## src/rtl/mult_div_unit.sv

```systemverilog
// Iterative multiply/divide execute stage: M-step shift-add multiply or restoring
// divide on operand magnitudes, followed by a sign fix-up and a one-cycle DONE.
module mult_div_unit #(
  parameter int M = 32
) (
  input  logic         CLK,
  input  logic         RST_N,
  input  logic         START,
  input  logic [1:0]   OP,
  input  logic [M-1:0] A,
  input  logic [M-1:0] B,
  output logic         BUSY,
  output logic         DONE,
  output logic [M-1:0] HI,
  output logic [M-1:0] LO,
  output logic         DIVZ
);

  localparam int CW = $clog2(M);
  localparam int W2 = 2 * M;

  typedef enum logic [1:0] {
    S_IDLE,
    S_CALC,
    S_FIX,
    S_FIN
  } state_e;

  // Magnitude of a two's-complement value; MIN_INT maps to unsigned 2^(M-1).
  function automatic logic [M-1:0] magnitude(input logic signed [M-1:0] v,
                                             input logic use_sign);
    if (use_sign && v[M-1]) return ~v + M'(1);
    return v;
  endfunction

  function automatic logic [M-1:0] cond_neg(input logic [M-1:0] v, input logic neg);
    return neg ? (~v + M'(1)) : v;
  endfunction

  function automatic logic [W2-1:0] cond_neg_w(input logic [W2-1:0] v, input logic neg);
    return neg ? (~v + W2'(1)) : v;
  endfunction

  state_e          state_q, state_d;
  logic [CW-1:0]   cnt_q, cnt_d;
  logic [W2-1:0]   acc_q, acc_d;
  logic [M-1:0]    ma_q, ma_d;
  logic [M-1:0]    mb_q, mb_d;
  logic            is_div_q, is_div_d;
  logic            neg_res_q, neg_res_d;
  logic            sign_a_q, sign_a_d;
  logic            divz_q, divz_d;
  logic [M-1:0]    hi_q, hi_d;
  logic [M-1:0]    lo_q, lo_d;
  logic            divz_o_q, divz_o_d;

  logic            op_signed;
  logic [M-1:0]    a_mag, b_mag;
  logic [M:0]      add_sum;
  logic [W2-1:0]   mul_step;
  logic [M:0]      div_shift;
  logic [M+1:0]    div_diff;
  logic [W2-1:0]   div_step;
  logic [W2-1:0]   prod_fix;
  logic [M-1:0]    fix_hi, fix_lo;

  assign op_signed = ~OP[0];
  assign a_mag     = magnitude(A, op_signed);
  assign b_mag     = magnitude(B, op_signed);

  // Multiply: acc = {partial product, remaining multiplier bits}; add then shift right.
  assign add_sum  = {1'b0, acc_q[W2-1:M]} + (acc_q[0] ? {1'b0, ma_q} : {(M+1){1'b0}});
  assign mul_step = {add_sum, acc_q[M-1:1]};

  // Divide: acc = {partial remainder, dividend/quotient}; shift left, trial subtract.
  assign div_shift = {acc_q[W2-1:M], acc_q[M-1]};
  assign div_diff  = {1'b0, div_shift} - {2'b00, mb_q};
  assign div_step  = div_diff[M+1] ? {div_shift[M-1:0], acc_q[M-2:0], 1'b0}
                                   : {div_diff[M-1:0],  acc_q[M-2:0], 1'b1};

  // Sign fix-up; remainder follows the dividend, which for B==0 reproduces A exactly.
  assign prod_fix = cond_neg_w(acc_q, neg_res_q);

  always_comb begin
    fix_hi = prod_fix[W2-1:M];
    fix_lo = prod_fix[M-1:0];
    if (is_div_q) begin
      fix_hi = cond_neg(acc_q[W2-1:M], sign_a_q);
      fix_lo = divz_q ? {M{1'b1}} : cond_neg(acc_q[M-1:0], neg_res_q);
    end
  end

  always_comb begin
    state_d   = state_q;
    cnt_d     = cnt_q;
    acc_d     = acc_q;
    ma_d      = ma_q;
    mb_d      = mb_q;
    is_div_d  = is_div_q;
    neg_res_d = neg_res_q;
    sign_a_d  = sign_a_q;
    divz_d    = divz_q;
    hi_d      = hi_q;
    lo_d      = lo_q;
    divz_o_d  = divz_o_q;
    case (state_q)
      S_IDLE: begin
        if (START) begin
          is_div_d  = OP[1];
          ma_d      = a_mag;
          mb_d      = b_mag;
          sign_a_d  = op_signed & A[M-1];
          neg_res_d = op_signed & (A[M-1] ^ B[M-1]);
          divz_d    = OP[1] & (B == '0);
          acc_d     = OP[1] ? {{M{1'b0}}, a_mag} : {{M{1'b0}}, b_mag};
          cnt_d     = '0;
          state_d   = S_CALC;
        end
      end
      S_CALC: begin
        acc_d = is_div_q ? div_step : mul_step;
        cnt_d = cnt_q + CW'(1);
        if (cnt_q == CW'(M - 1)) state_d = S_FIX;
      end
      S_FIX: begin
        hi_d     = fix_hi;
        lo_d     = fix_lo;
        divz_o_d = is_div_q & divz_q;
        state_d  = S_FIN;
      end
      S_FIN: begin
        state_d = S_IDLE;
      end
      default: begin
        state_d = S_IDLE;
      end
    endcase
  end

  always_ff @(posedge CLK) begin
    if (!RST_N) begin
      state_q   <= S_IDLE;
      cnt_q     <= '0;
      acc_q     <= '0;
      ma_q      <= '0;
      mb_q      <= '0;
      is_div_q  <= 1'b0;
      neg_res_q <= 1'b0;
      sign_a_q  <= 1'b0;
      divz_q    <= 1'b0;
      hi_q      <= '0;
      lo_q      <= '0;
      divz_o_q  <= 1'b0;
    end else begin
      state_q   <= state_d;
      cnt_q     <= cnt_d;
      acc_q     <= acc_d;
      ma_q      <= ma_d;
      mb_q      <= mb_d;
      is_div_q  <= is_div_d;
      neg_res_q <= neg_res_d;
      sign_a_q  <= sign_a_d;
      divz_q    <= divz_d;
      hi_q      <= hi_d;
      lo_q      <= lo_d;
      divz_o_q  <= divz_o_d;
    end
  end

  assign BUSY = (state_q != S_IDLE);
  assign DONE = (state_q == S_FIN);
  assign HI   = hi_q;
  assign LO   = lo_q;
  assign DIVZ = divz_o_q;

endmodule
```

## config.mk

```make
export PLATFORM = ihp-sg13g2
export DESIGN_NAME = mult_div_unit
export DESIGN_NICKNAME = d
export VERILOG_FILES = /design/src/rtl/mult_div_unit.sv
export SDC_FILE = /design/constraint.sdc
export NUM_CORES = 1
export LEC_CHECK = 0
export BUFFER_PORTS_ARGS = -buffer_cell sg13g2_buf_1
export CAP_MARGIN = 20
export CELL_PAD_IN_SITES_DETAIL_PLACEMENT = 1
export CELL_PAD_IN_SITES_GLOBAL_PLACEMENT = 2
export CORE_MARGIN = 20
export CORE_UTILIZATION = 42
export DETAILED_ROUTE_END_ITERATION = 10
export GPL_ROUTABILITY_DRIVEN = 1
export PLACE_DENSITY = 0.94
export RECOVER_POWER = 50
export SLEW_MARGIN = 5
export SYNTH_ARGS = -nofsm -noshare
export SYNTH_HDL_FRONTEND = slang
export SYNTH_SLANG_ARGS = --single-unit
```

## constraint.sdc

```tcl
create_clock -name CLK -period 4.51 [get_ports CLK]
set_input_delay 0.2255 -clock CLK [delete_from_list [all_inputs] [get_ports CLK]]
set_output_delay 0.2255 -clock CLK [all_outputs]
set_load 0.01 [all_outputs]
```

# After elaboration in Yosys (flattened, before gate mapping)
# Cells that the tools add are included.
# W data, S select, Z words.
# totals
input_bits	69
out_inout_bits	67
register_bits	204
word_cells	69
# classes
reduce_logical	9
eq_ne	6
n_addsub	8
mux	23
n_bitwise	11
# op_table
cell	n
$mux W32	11
$mux W64	4
$not A32 Y32	4
$pmux W64 S2	1
$add A32 B1 Y32 const B	2
$add A32 B2 Y32 const B	2
$add A64 B1 Y64 const B	1
$not A64 Y64	1
$sub A33 B32 Y34	1
$add A32 B32 Y33	1
$logic_not A32 Y1	1
$pmux W5 S2	1
$pmux W2 S4	1
$reduce_and A2 Y1	3
$add A5 B1 Y5 const B	1
$eq A5 B5 Y1 const B	1
$mux W5	1
$and A1 B1 Y1	4
$eq A2 B2 Y1 const B	2
$mux W2	2
$ne A2 B2 Y1 const B	2
$reduce_bool A2 Y1	2
$eq A2 B1 Y1 const B	1
$logic_and A1 B1 Y1	2
other kinds (4)	5

# Longest topological paths before layout
# Gate-level depths: netlist of run 1.
# logic_depth
ltp_word	7
mapped_depth	22
ltp_nobuf	16

# Least setup slack after synthesis of run 1
# Ideal clock, no wire load.
# synth_path
path_kind	reg-to-reg
from	register acc_q[0]
to	register hi_q[31], in the netlist HI[31]
path_stages_with_launch	22
n_path_buf	5
t_required_ns	4.381
slack_ns	1.909
arrival_time_ns	2.472
period_less_slack_ns	2.601
setup_time_ns	0.129
path_cell_list	dfrbpq_1 > buf_8 > nor4_2 > nand4_1 > nor4_2 > nand4_1 > buf_4 > or4_1 > nor4_2 > nand3b_1 > buf_4 > nor3_2 > a21oi_2 > buf_8 > nor2_2 > and2_2 > buf_8 > nand4_1 > nor3_2 > nor2_1 > xnor2_1 > o21ai_1
# synth_via
elab_chain_cells	4
# synth_lines
item	line_no	source
start: declaration	46	logic [W2-1:0] acc_q, acc_d;
start signal: assignment	144	acc_q <= '0;
start signal: assignment	157	acc_q <= acc_d;
$not A64 Y64	41	return neg ? (~v + W2'(1)) : v;
$add A64 B1 Y64	41	
$mux W64	41	
$mux W32	87	if (is_div_q) begin
end signal: assignment	164	hi_q <= hi_d;
end: declaration	53	logic [M-1:0] hi_q, hi_d;
# No other way between the ends.
# A chain may end at the register's enable or synchronous reset.

# Worst setup path after layout of run 1
# Same ends and word-level chain as after synthesis.

==> results of run 1 <==
[metrics by stage]
step | std cells | area (um2) | hold slack, ps | util, % | power, mW
4_1_cts | 2521 | 32500 | 165 | 46.9 | 4.89
3_5_place_dp | 2487 | 31100 | 283 | 44.9 | 3.34
5_1_grt | 2521 | 32400 | 185 | 46.8 | 5.05
3_3_place_gp | 2487 | 31100 | 278 | 44.9 | 3.31
6_report | 2521 | 32400 | 199 | 46.8 | 4.89
2_1_floorplan | 2464 | 31200 | 263 | - | 3.17
[layout make-up]
class | instances | area share, %
clock buffers | 33 | 4.28
repair buffers | 310 | 6.94
flip-flops and latches | 204 | 30.8
clock inverters | 1 | 0.0336
tie cells | 204 | 4.57
inverters | 70 | 1.18
multi-input cells | 1699 | 52.2
[flip-flops by register name, indices dropped and copies added (netlist names), 2 cells and up]
signal and count:
cnt_q 5, mb_q 32, state_q 2, LO 32
ma_q 32, HI 32, acc_q 64
[synthesized netlist by cell type (all sizes together), types with 50 or more instances]
cell type / instances / area share [%]
a21oi: 177 / 5.4
a22oi: 50 / 1.8
buf: 287 / 7.9
dfrbpq: 204 / 34
inv: 70 / 1.3
nand2: 282 / 6.9
nor2: 207 / 5.1
nor3: 72 / 2.4
o21ai: 296 / 9.0
xnor2: 131 / 6.4
xor2: 99 / 4.8
[path summary, 6_finish.rpt]
check,to,slack (ps)
max,HI[31],940
min reg2reg,HI[22],290
min,ma_q[31],200
max reg2reg,HI[31],940
[power groups by stage]
stage / registers [mW] / logic, mW / clock network (mW)
final: 2.64 / 0.690 / 1.56
after global routing: 2.65 / 0.763 / 1.63
after CTS: 2.64 / 0.682 / 1.57
after detailed placement: 2.66 / 0.676 / 0
after global placement: 2.66 / 0.656 / 0
after floorplan: 2.58 / 0.586 / 0
[worst register-to-register path: stages, from the launching register on]
cell	delay, ps
dfrbpq_1	230
nor4_2	240
nand4_1	220
nor4_1	380
nand4_1	320
or4_1	260
nor4_2	190
nand3b_1	300
nor3_2	200
a21oi_2	250
nor2_2	160
and2_2	150
nand4_1	200
nor3_2	110
nor2_1	60
xnor2_1	100
o21ai_1	80
[routing by layer]
metal   share of wire (%)  routed length, um
Metal4                2.8               2140
Metal3                 46              34900
Metal5                  0                  0
Metal2                 51              38800
[cell families after synthesis]
group	count (synthesis)	synth area share, %
AOI/OAI and AO/OA	572	18.5
xor gates and xnor gates	230	11.2
buffers and inverters	357	9.17
DFF	204	33.6
muxes	44	2.69
other	1	0.0244
and+or+nand+nor	853	24.7
==> flow_summary.toml, run 1 <==
[worst_setup_path]
crit_path_top_delay_cell = "nor4_1"
critPathLaunchType = "register"
crit_buf_inv = 0
crit_cells = 16
worstRegToRegCells = 16
arrival_ps = 3760
rr_startpoint = "acc_q[0]"
critPathRequiredTime_ps = 4690
critPathMostFrequentCell = "nand4_1"
path_max_fanout = 8
path_class = "register to register"
crit_chain = "nor4_2 -> nand4_1 -> nor4_1 -> nand4_1 -> or4_1 -> nor4_2 -> nand3b_1 -> nor3_2 -> a21oi_2 -> nor2_2 -> and2_2 -> nand4_1 -> nor3_2 -> nor2_1 -> xnor2_1 -> o21ai_1"
crit_start = "acc_q[0]"
slowest_delay_ps = 380
timing.critical_path.max_delay_family = "simple AND/OR/NAND/NOR gates"
endpoint_kind = "register"

[timing]
clock.fmax_mhz = 280
timing.final.ws_setup_ps = 936
fin_crit_ps = 3570
clock_skew_ps = 17.9
fin_setup_tns_ps = 0
worst_slew_pin_slew_ps = 710
hold_viol_final = 0
grt_setup_unrepaired = "false"
slew_headroom_pct = 71.7
drv_fanout = 0
maxSlewViolCount = 0
fin_crit_sh_pct = 79.2
setup_viol = 0

[power_and_ir_drop]
clkPwrFrac_pct = 31.9
swShare_pct = 22.3
p_leak_nw = 2180
power_frac_comb_pct = 14.1
cellPowerDensity_nw_per_um2 = 151
switchingPower_mw = 1.09
p_seq_share_pct = 54.0
p_int_mw = 3.79
ir_drop_mv = 3.07

[cells_and_area]
syn2layout_area_growth_pct = 9.10
regArea_um2 = 9990
layout_commonest_cell = "buf_1"
multi_input_comb_area_um2 = 16900
diodes = 0
layout_common_cells = "310 x buf_1, 296 x o21ai_1, 282 x nand2_1"
final_layout_size_suffix_gt1_share_pct = 2.22
nets = 2589
fill_cells = 5100

[logic_synthesis]
synthesis.area_um2 = 29700
yosysUniqueCellTypes = 38
ys_ff_latch = 204
yosysWarnings = 1
synthFlopType = "dfrbpq_1"
synth_sequential_area_ratio_pct = 33.6
syn_inst = 2261
syn_area_per_cell_um2 = 13.1

[global_routing]
grtUsagemetal4_pct = 0.287
first_global_vias = 16200
antenna_found_initial = 0
gr-usage-metal3_pct = 17.1
grt.metal2_usage_pct = 24.7
grt_usage_pct = 10.3
grt_max_degree = 9
busiest_layer = "Metal2"
grt_overflow = 0
grt_pass1_wl_um = 115000

[floorplan]
fp.dieH_um = 306
chipWidth_um = 306
io-pin-count = 136
tapCellCount = 0
rows = 69
dieArea_um2 = 93600
start_util_pct = 42.9
core_um2 = 69200

[job]
maxCapViolCount = 0

[cts]
cts_resized = 0
clk_pin_slew_ps = 30
worstSkewPairLatency_ps = 330
clock-sinks = 204
cts_root_buf = "buf_8"
cts_tree = "built"
cts_setup_buffers = 0
numCtsBuffers = 31
ctsHoldBuffers = 0
htreeDepth = 2
cts.path.max_buffers = 3

[detailed_routing]
routedWlPerCell_um = 30.1
vias = 15600
wl_um = 75800
detail-route-antenna-nets = 0
first_iter_violations = 843
viasPerCell = 6.17
first_pass_iters = 5
drc = 0

[place]
routabilityCongestion = 0.555
io_buffers = 135
post-place-ws_ps = 1070
hpwl_um = 62200

[run_status]
status = "finished, final reports clean"

[worst_hold_path]
hold_path_class = "input port to register"
whs_path_depth = 3
hold_start = "A[31]"
No activity file was read; power rests on OpenSTA's default activity.
==> run 2, diff against run 1 <==
--- a/config.mk
+++ b/config.mk
@@ -10,10 +10,10 @@
 export CELL_PAD_IN_SITES_DETAIL_PLACEMENT = 1
 export CELL_PAD_IN_SITES_GLOBAL_PLACEMENT = 2
 export CORE_MARGIN = 20
-export CORE_UTILIZATION = 42
+export CORE_UTILIZATION = 39
 export DETAILED_ROUTE_END_ITERATION = 10
 export GPL_ROUTABILITY_DRIVEN = 1
-export PLACE_DENSITY = 0.94
+export PLACE_DENSITY = 0.89
 export RECOVER_POWER = 50
 export SLEW_MARGIN = 5
 export SYNTH_ARGS = -nofsm -noshare
==> constraint.sdc (replaced) <==
create_clock -name CLK -period 3.4 [get_ports CLK]
set_input_delay 0.17 -clock CLK [delete_from_list [all_inputs] [get_ports CLK]]
set_output_delay 0.17 -clock CLK [all_outputs]
set_load 0.01 [all_outputs]
==> run 2 against run 1 <==
Net effect:
- combinational power grew 36%
- first-iteration DRC count down 2.1%
- clock-buffer cell count did not move
- design area up 0.82%
- register-to-register slack worse by 760 ps
- global-route usage fell by 0.29 points
- power is 33% higher
- non-clock buffer count increased by 23
- via count up 2.0%
- sequential cell count unchanged
- clock power increased by 31%
- sequential power increased by 33%
- critical path type unchanged
- highest routed layer is now Metal5
==> flow_summary.toml, run 2 (synthesis gave the netlist of run 1 again) <==
[worst_setup_path]
r2r_end = "acc_q[61]"
worstRegToRegCells = 19
endpoint_kind = "register"
crit_chain = "buf_2 -> buf_1 -> buf_1 -> nand2_1 -> a21oi_1 -> or2_1 -> nor4_1 -> a21oi_1 -> o21ai_1 -> nand3b_1 -> a21o_1 -> a21o_1 -> a221oi_1 -> nor3_1 -> a21oi_1 -> nor3_1 -> xnor2_1 -> nand2_1 -> a21oi_1"
crit_cells = 19
critPathLaunchType = "register"
critPathMostFrequentCell = "a21oi_1"
crit_start = "acc_q[0]"
path_max_fanout = 8
slowest_delay_ps = 280
timing.critical_path.max_delay_family = "simple AND/OR/NAND/NOR gates"
critPathRequiredTime_ps = 3600
reg2reg_slack_ps = 180
arrival_ps = 3420
crit_buf_inv = 3
rr_startpoint = "acc_q[0]"
crit_path_top_delay_cell = "nor4_1"
critPathCapture = "acc_q[61]"
path_class = "register to register"

[timing]
drv_fanout = 0
fin_setup_tns_ps = 0
hold_viol_final = 0
clock.fmax_mhz = 310
setup_viol = 0
fin_crit_sh_pct = 94.8
grt_setup_unrepaired = "false"
clock_skew_ps = 16.2
whs_ps = 145
worst_slew_pin_slew_ps = 674
slew_headroom_pct = 73.1
fin_crit_ps = 3220
maxSlewViolCount = 0

[detailed_routing]
wl_metal3_um = 36000
first_pass_iters = 5
drc = 0
viasPerCell = 6.24
highest_layer = "Metal5"
vias = 15900
detail-route-antenna-nets = 0
wl_um = 78000
first_iter_violations = 825
routedWlPerCell_um = 30.7
routedLengthmetal2_um = 38900
wl_metal4_um = 3020

[cells_and_area]
final_core_util_pct = 43.6
nets = 2612
layout_commonest_cell = "buf_1"
diodes = 0
largest_reg_flops = 64
layout_common_cells = "325 x buf_1, 296 x o21ai_1, 282 x nand2_1"
final_layout_size_suffix_gt1_share_pct = 2.71
max_flop_register = "acc_q"
fill_cells = 5526
syn2layout_area_growth_pct = 9.99
stdcell_count = 2544

[floorplan]
dieArea_um2 = 99900
chipWidth_um = 316
fp.dieH_um = 316
tapCellCount = 0
rows = 72
start_util_pct = 39.6
io-pin-count = 136
core_um2 = 75000

[worst_hold_path]
hold_path_class = "input port to register"

[cts]
clk_pin_slew_ps = 30
ctsHoldBuffers = 0
htreeDepth = 2
cts.path.max_buffers = 3
cts_setup_buffers = 0
numCtsBuffers = 31
cts_root_buf = "buf_8"
worstSkewPairLatency_ps = 320
clock-sinks = 204
cts_tree = "built"
cts_resized = 0

[run_status]
status = "finished, final reports clean"

[global_routing]
first_global_vias = 16500
antenna_found_initial = 0
grt_overflow = 0
grt_pass1_wl_um = 118000
grt_usage_pct = 10.0
grt_max_degree = 9

[place]
dp.cells = 2504
hpwl_um = 64300
io_buffers = 135
routabilityCongestion = 0.569

[power_and_ir_drop]
p_int_mw = 5.04
p_seq_share_pct = 53.9
power_frac_comb_pct = 14.5
swShare_pct = 22.3
clkPwrFrac_pct = 31.6
ir_drop_mv = 13.3
p_leak_nw = 2530
cellPowerDensity_nw_per_um2 = 199
switchingPower_mw = 1.45

[job]
maxCapViolCount = 0
run 2: area by class of cell:
type                    instances  area, um2  area share, %
tie cells                     204       1480           4.53
flip-flops and latches        204       9990           30.6
clock inverters                 1       10.9         0.0333
clock buffers                  33       1390           4.25
inverters                      70        383           1.17
multi-input cells            1699      17000           51.9
repair buffers                333       2460           7.53
run 2: worst min-delay path: cells and delay by family:
family                 cells  cell delay (ps)
AO/OA/AOI/OAI              1               70
buffers and inverters      1               70
XOR/XNOR                   1              120
run 2: worst min path at each step:
stage	start	to	slack, ps	cells after the start
floorplan	mb_q[27]	mb_q[27]	260	2
global placement	HI[24]	HI[24]	280	2
detailed placement	HI[30]	HI[30]	280	2
CTS	A[11]	ma_q[11]	100	3
global route	B[10]	mb_q[10]	120	3
finish	B[10]	mb_q[10]	150	3
run 2: power by group through the flow:
stage | Sequential, mW | Combinational, mW | Clock (mW)
after floorplan | 3.43 | 0.777 | 0
after global placement | 3.53 | 0.891 | 0
after detailed placement | 3.53 | 0.915 | 0
after CTS | 3.50 | 0.923 | 2.07
after global routing | 3.52 | 1.04 | 2.17
final | 3.50 | 0.940 | 2.05
run 2: metal layers:
| metal | vias to the layer above | global-route usage (%) |
|---|---|---|
| Metal5 | - | 0 |
| Metal4 | 2 | 0.449 |
| Metal3 | 405 | 16.8 |
| Metal2 | 7435 | 23.6 |
| Metal1 | 8035 | - |
run 2: per-stage QoR:
step,setup slack (ps),power [mW],instance area (um2)
6_report,178,6.49,32700
5_1_grt,3.98,6.72,32700
3_3_place_gp,173,4.42,31200
2_1_floorplan,799,4.20,31200
3_5_place_dp,75.9,4.45,31200
4_1_cts,232,6.50,32600
==> run 3, diff against run 2 <==
--- a/config.mk
+++ b/config.mk
@@ -13,6 +13,7 @@
 export CORE_UTILIZATION = 39
 export DETAILED_ROUTE_END_ITERATION = 10
 export GPL_ROUTABILITY_DRIVEN = 1
+export GPL_TIMING_DRIVEN = 0
 export PLACE_DENSITY = 0.89
 export RECOVER_POWER = 50
 export SLEW_MARGIN = 5
==> run 3 against run 2 <==
Net effect:
- critical path type unchanged
- critical path depth is 4 higher
- routed wire length is 24% higher
- core utilization is 2.9 points higher
- clock-buffer cell count stayed put
- largest cell class unchanged
- design area is 6.6% higher
- first-iteration DRC count is 56% higher
- sequential share of layout area is 1.9 points lower
- sequential power is 3% lower
==> flow_summary.toml, run 3 (synthesis gave the netlist of run 1 again) <==
[run_status]
status = "finished, final reports clean"

[timing]
setup_viol = 0
clock_skew_ps = 18.5
hold_viol_final = 0
slew_headroom_pct = 81.4
fin_setup_tns_ps = 0
fin_crit_ps = 3220
drv_fanout = 0
whs_ps = 100
maxSlewViolCount = 0
fin_crit_sh_pct = 94.8
worst_slew_pin_slew_ps = 465
clock.fmax_mhz = 310

[cells_and_area]
max_flop_register = "acc_q"
layout_common_cells = "490 x buf_1, 296 x o21ai_1, 281 x nand2_1"
fin_area_um2 = 34800
diodes = 0
stdcell_count = 2780
syn2layout_area_growth_pct = 17.3
nets = 2848
fill_cells = 5612
largest_reg_flops = 64
final_layout_size_suffix_gt1_share_pct = 5.40
final_core_util_pct = 46.5
layout_commonest_cell = "buf_1"

[cts]
cts_root_buf = "buf_8"
htreeDepth = 2
numCtsBuffers = 31
cts_tree = "built"
clock-sinks = 204
worstSkewPairLatency_ps = 330
ctsHoldBuffers = 0
clk_pin_slew_ps = 30
cts.path.max_buffers = 3

[worst_setup_path]
reg2reg_slack_ps = 180
critPathMostFrequentCell = "buf_2"
timing.critical_path.max_delay_family = "compound AO/OA/AOI/OAI gates"
path_class = "register to register"
arrival_ps = 3430
endpoint_kind = "register"
slowest_delay_ps = 200
crit_chain = "buf_8 -> buf_2 -> buf_2 -> buf_2 -> buf_2 -> buf_2 -> buf_4 -> nand3_1 -> and4_1 -> a221oi_1 -> o21ai_1 -> o21ai_1 -> nand4_1 -> a21o_1 -> buf_1 -> a21oi_2 -> o21ai_1 -> o21ai_1 -> a22oi_1 -> nor3_1 -> xnor2_1 -> a221oi_1 -> nor2_1"
crit_buf_inv = 8
critPathRequiredTime_ps = 3610
worstRegToRegCells = 23
r2r_end = "acc_q[62]"
critPathLaunchType = "register"
path_max_fanout = 8
crit_path_top_delay_cell = "nand4_1"
rr_startpoint = "acc_q[0]"

[global_routing]
grt_usage_pct = 12.4
busiest_layer = "Metal2"
gr-usage-metal3_pct = 19.5
first_global_vias = 17300
antenna_found_initial = 0
grtUsagemetal4_pct = 1.29
grt_pass1_wl_um = 139000
grt_max_degree = 9
grt.metal2_usage_pct = 30.0
grt_overflow = 0

[power_and_ir_drop]
p_leak_nw = 2370
cellPowerDensity_nw_per_um2 = 194
ir_drop_mv = 8.91

[place]
dp.cells = 2720
hpwl_um = 81300
io_buffers = 126
dpl_cell_area_um2 = 33000
routabilityCongestion = 0.523

[detailed_routing]
first_iter_violations = 1284
vias = 17500
detail-route-antenna-nets = 0
routedWlPerCell_um = 34.9
wl_metal4_um = 6860
viasPerCell = 6.29
first_pass_iters = 5
wl_metal3_um = 42500
routedLengthmetal2_um = 47300
wl_um = 97000
drc = 0

[worst_hold_path]
hold_start = "B[0]"
hold_path_class = "input port to register"
whs_path_depth = 3
holdPathEnd = "mb_q[0]"

[floorplan]
io-pin-count = 136
core_um2 = 75000
fp.dieH_um = 316
chipWidth_um = 316
tapCellCount = 0
start_util_pct = 39.6
dieArea_um2 = 99900
rows = 72

[job]
maxCapViolCount = 0
[run 3: cell count changes in the layout (fill, tap and decap cells not counted), sizes merged]
cell / delta
buf: +236
[run 3: area by class of cell]
cell class              instances  area (um2)  share of cell area, %
multi-input cells            1699       17000                   48.9
flip-flops and latches        204        9990                   28.7
plain buffers                 287        2360                   6.78
repair buffers                282        2180                   6.27
tie cells                     204        1480                   4.25
clock buffers                  33        1390                   3.98
inverters                      70         385                   1.10
clock inverters                 1        10.9                 0.0312
[run 3: report_power, final]
part | total, mW | switching, mW | internal, mW
clock | 2.10 | 0.801 | 1.30
combinational | 1.25 | 0.798 | 0.451
sequential | 3.41 | 0.0221 | 3.38
total | 6.76 | 1.62 | 5.14
[run 3: metrics by stage]
stage	worst slack, ps	power (mW)
floorplan	799	4.20
global placement	131	4.53
detailed placement	-1170	4.62
CTS	10.6	6.71
global route	-37.9	6.97
finish	178	6.76
[run 3: per-layer routing]
layer	part of all wire [%]	up-vias
Metal5	0.31	-
Metal4	7.1	18
Metal3	44	682
Metal2	49	8269
Metal1	-	8524
[run 3: timing repair]
action,CTS,global route
setup buffers,5,21
endpoints found under the setup margin,37,41
pin swaps,5,23
gates resized for setup,23,30
[run 3: worst min-delay path: stages]
cell and delay [ps]:
buf_4 90, a22oi_1 90, inv_1 40
[run 3: how the worst max path moves through the flow]
stage	from	end	slack, ps	depth (start not counted)
after floorplan	acc_q[0]	HI[31]	800	21
after global placement	acc_q[0]	acc_q[33]	130	14
after detailed placement	acc_q[0]	acc_q[35]	-1170	22
after CTS	acc_q[32]	acc_q[43]	10	21
after global routing	acc_q[0]	acc_q[62]	-40	23
final	acc_q[0]	acc_q[62]	180	23
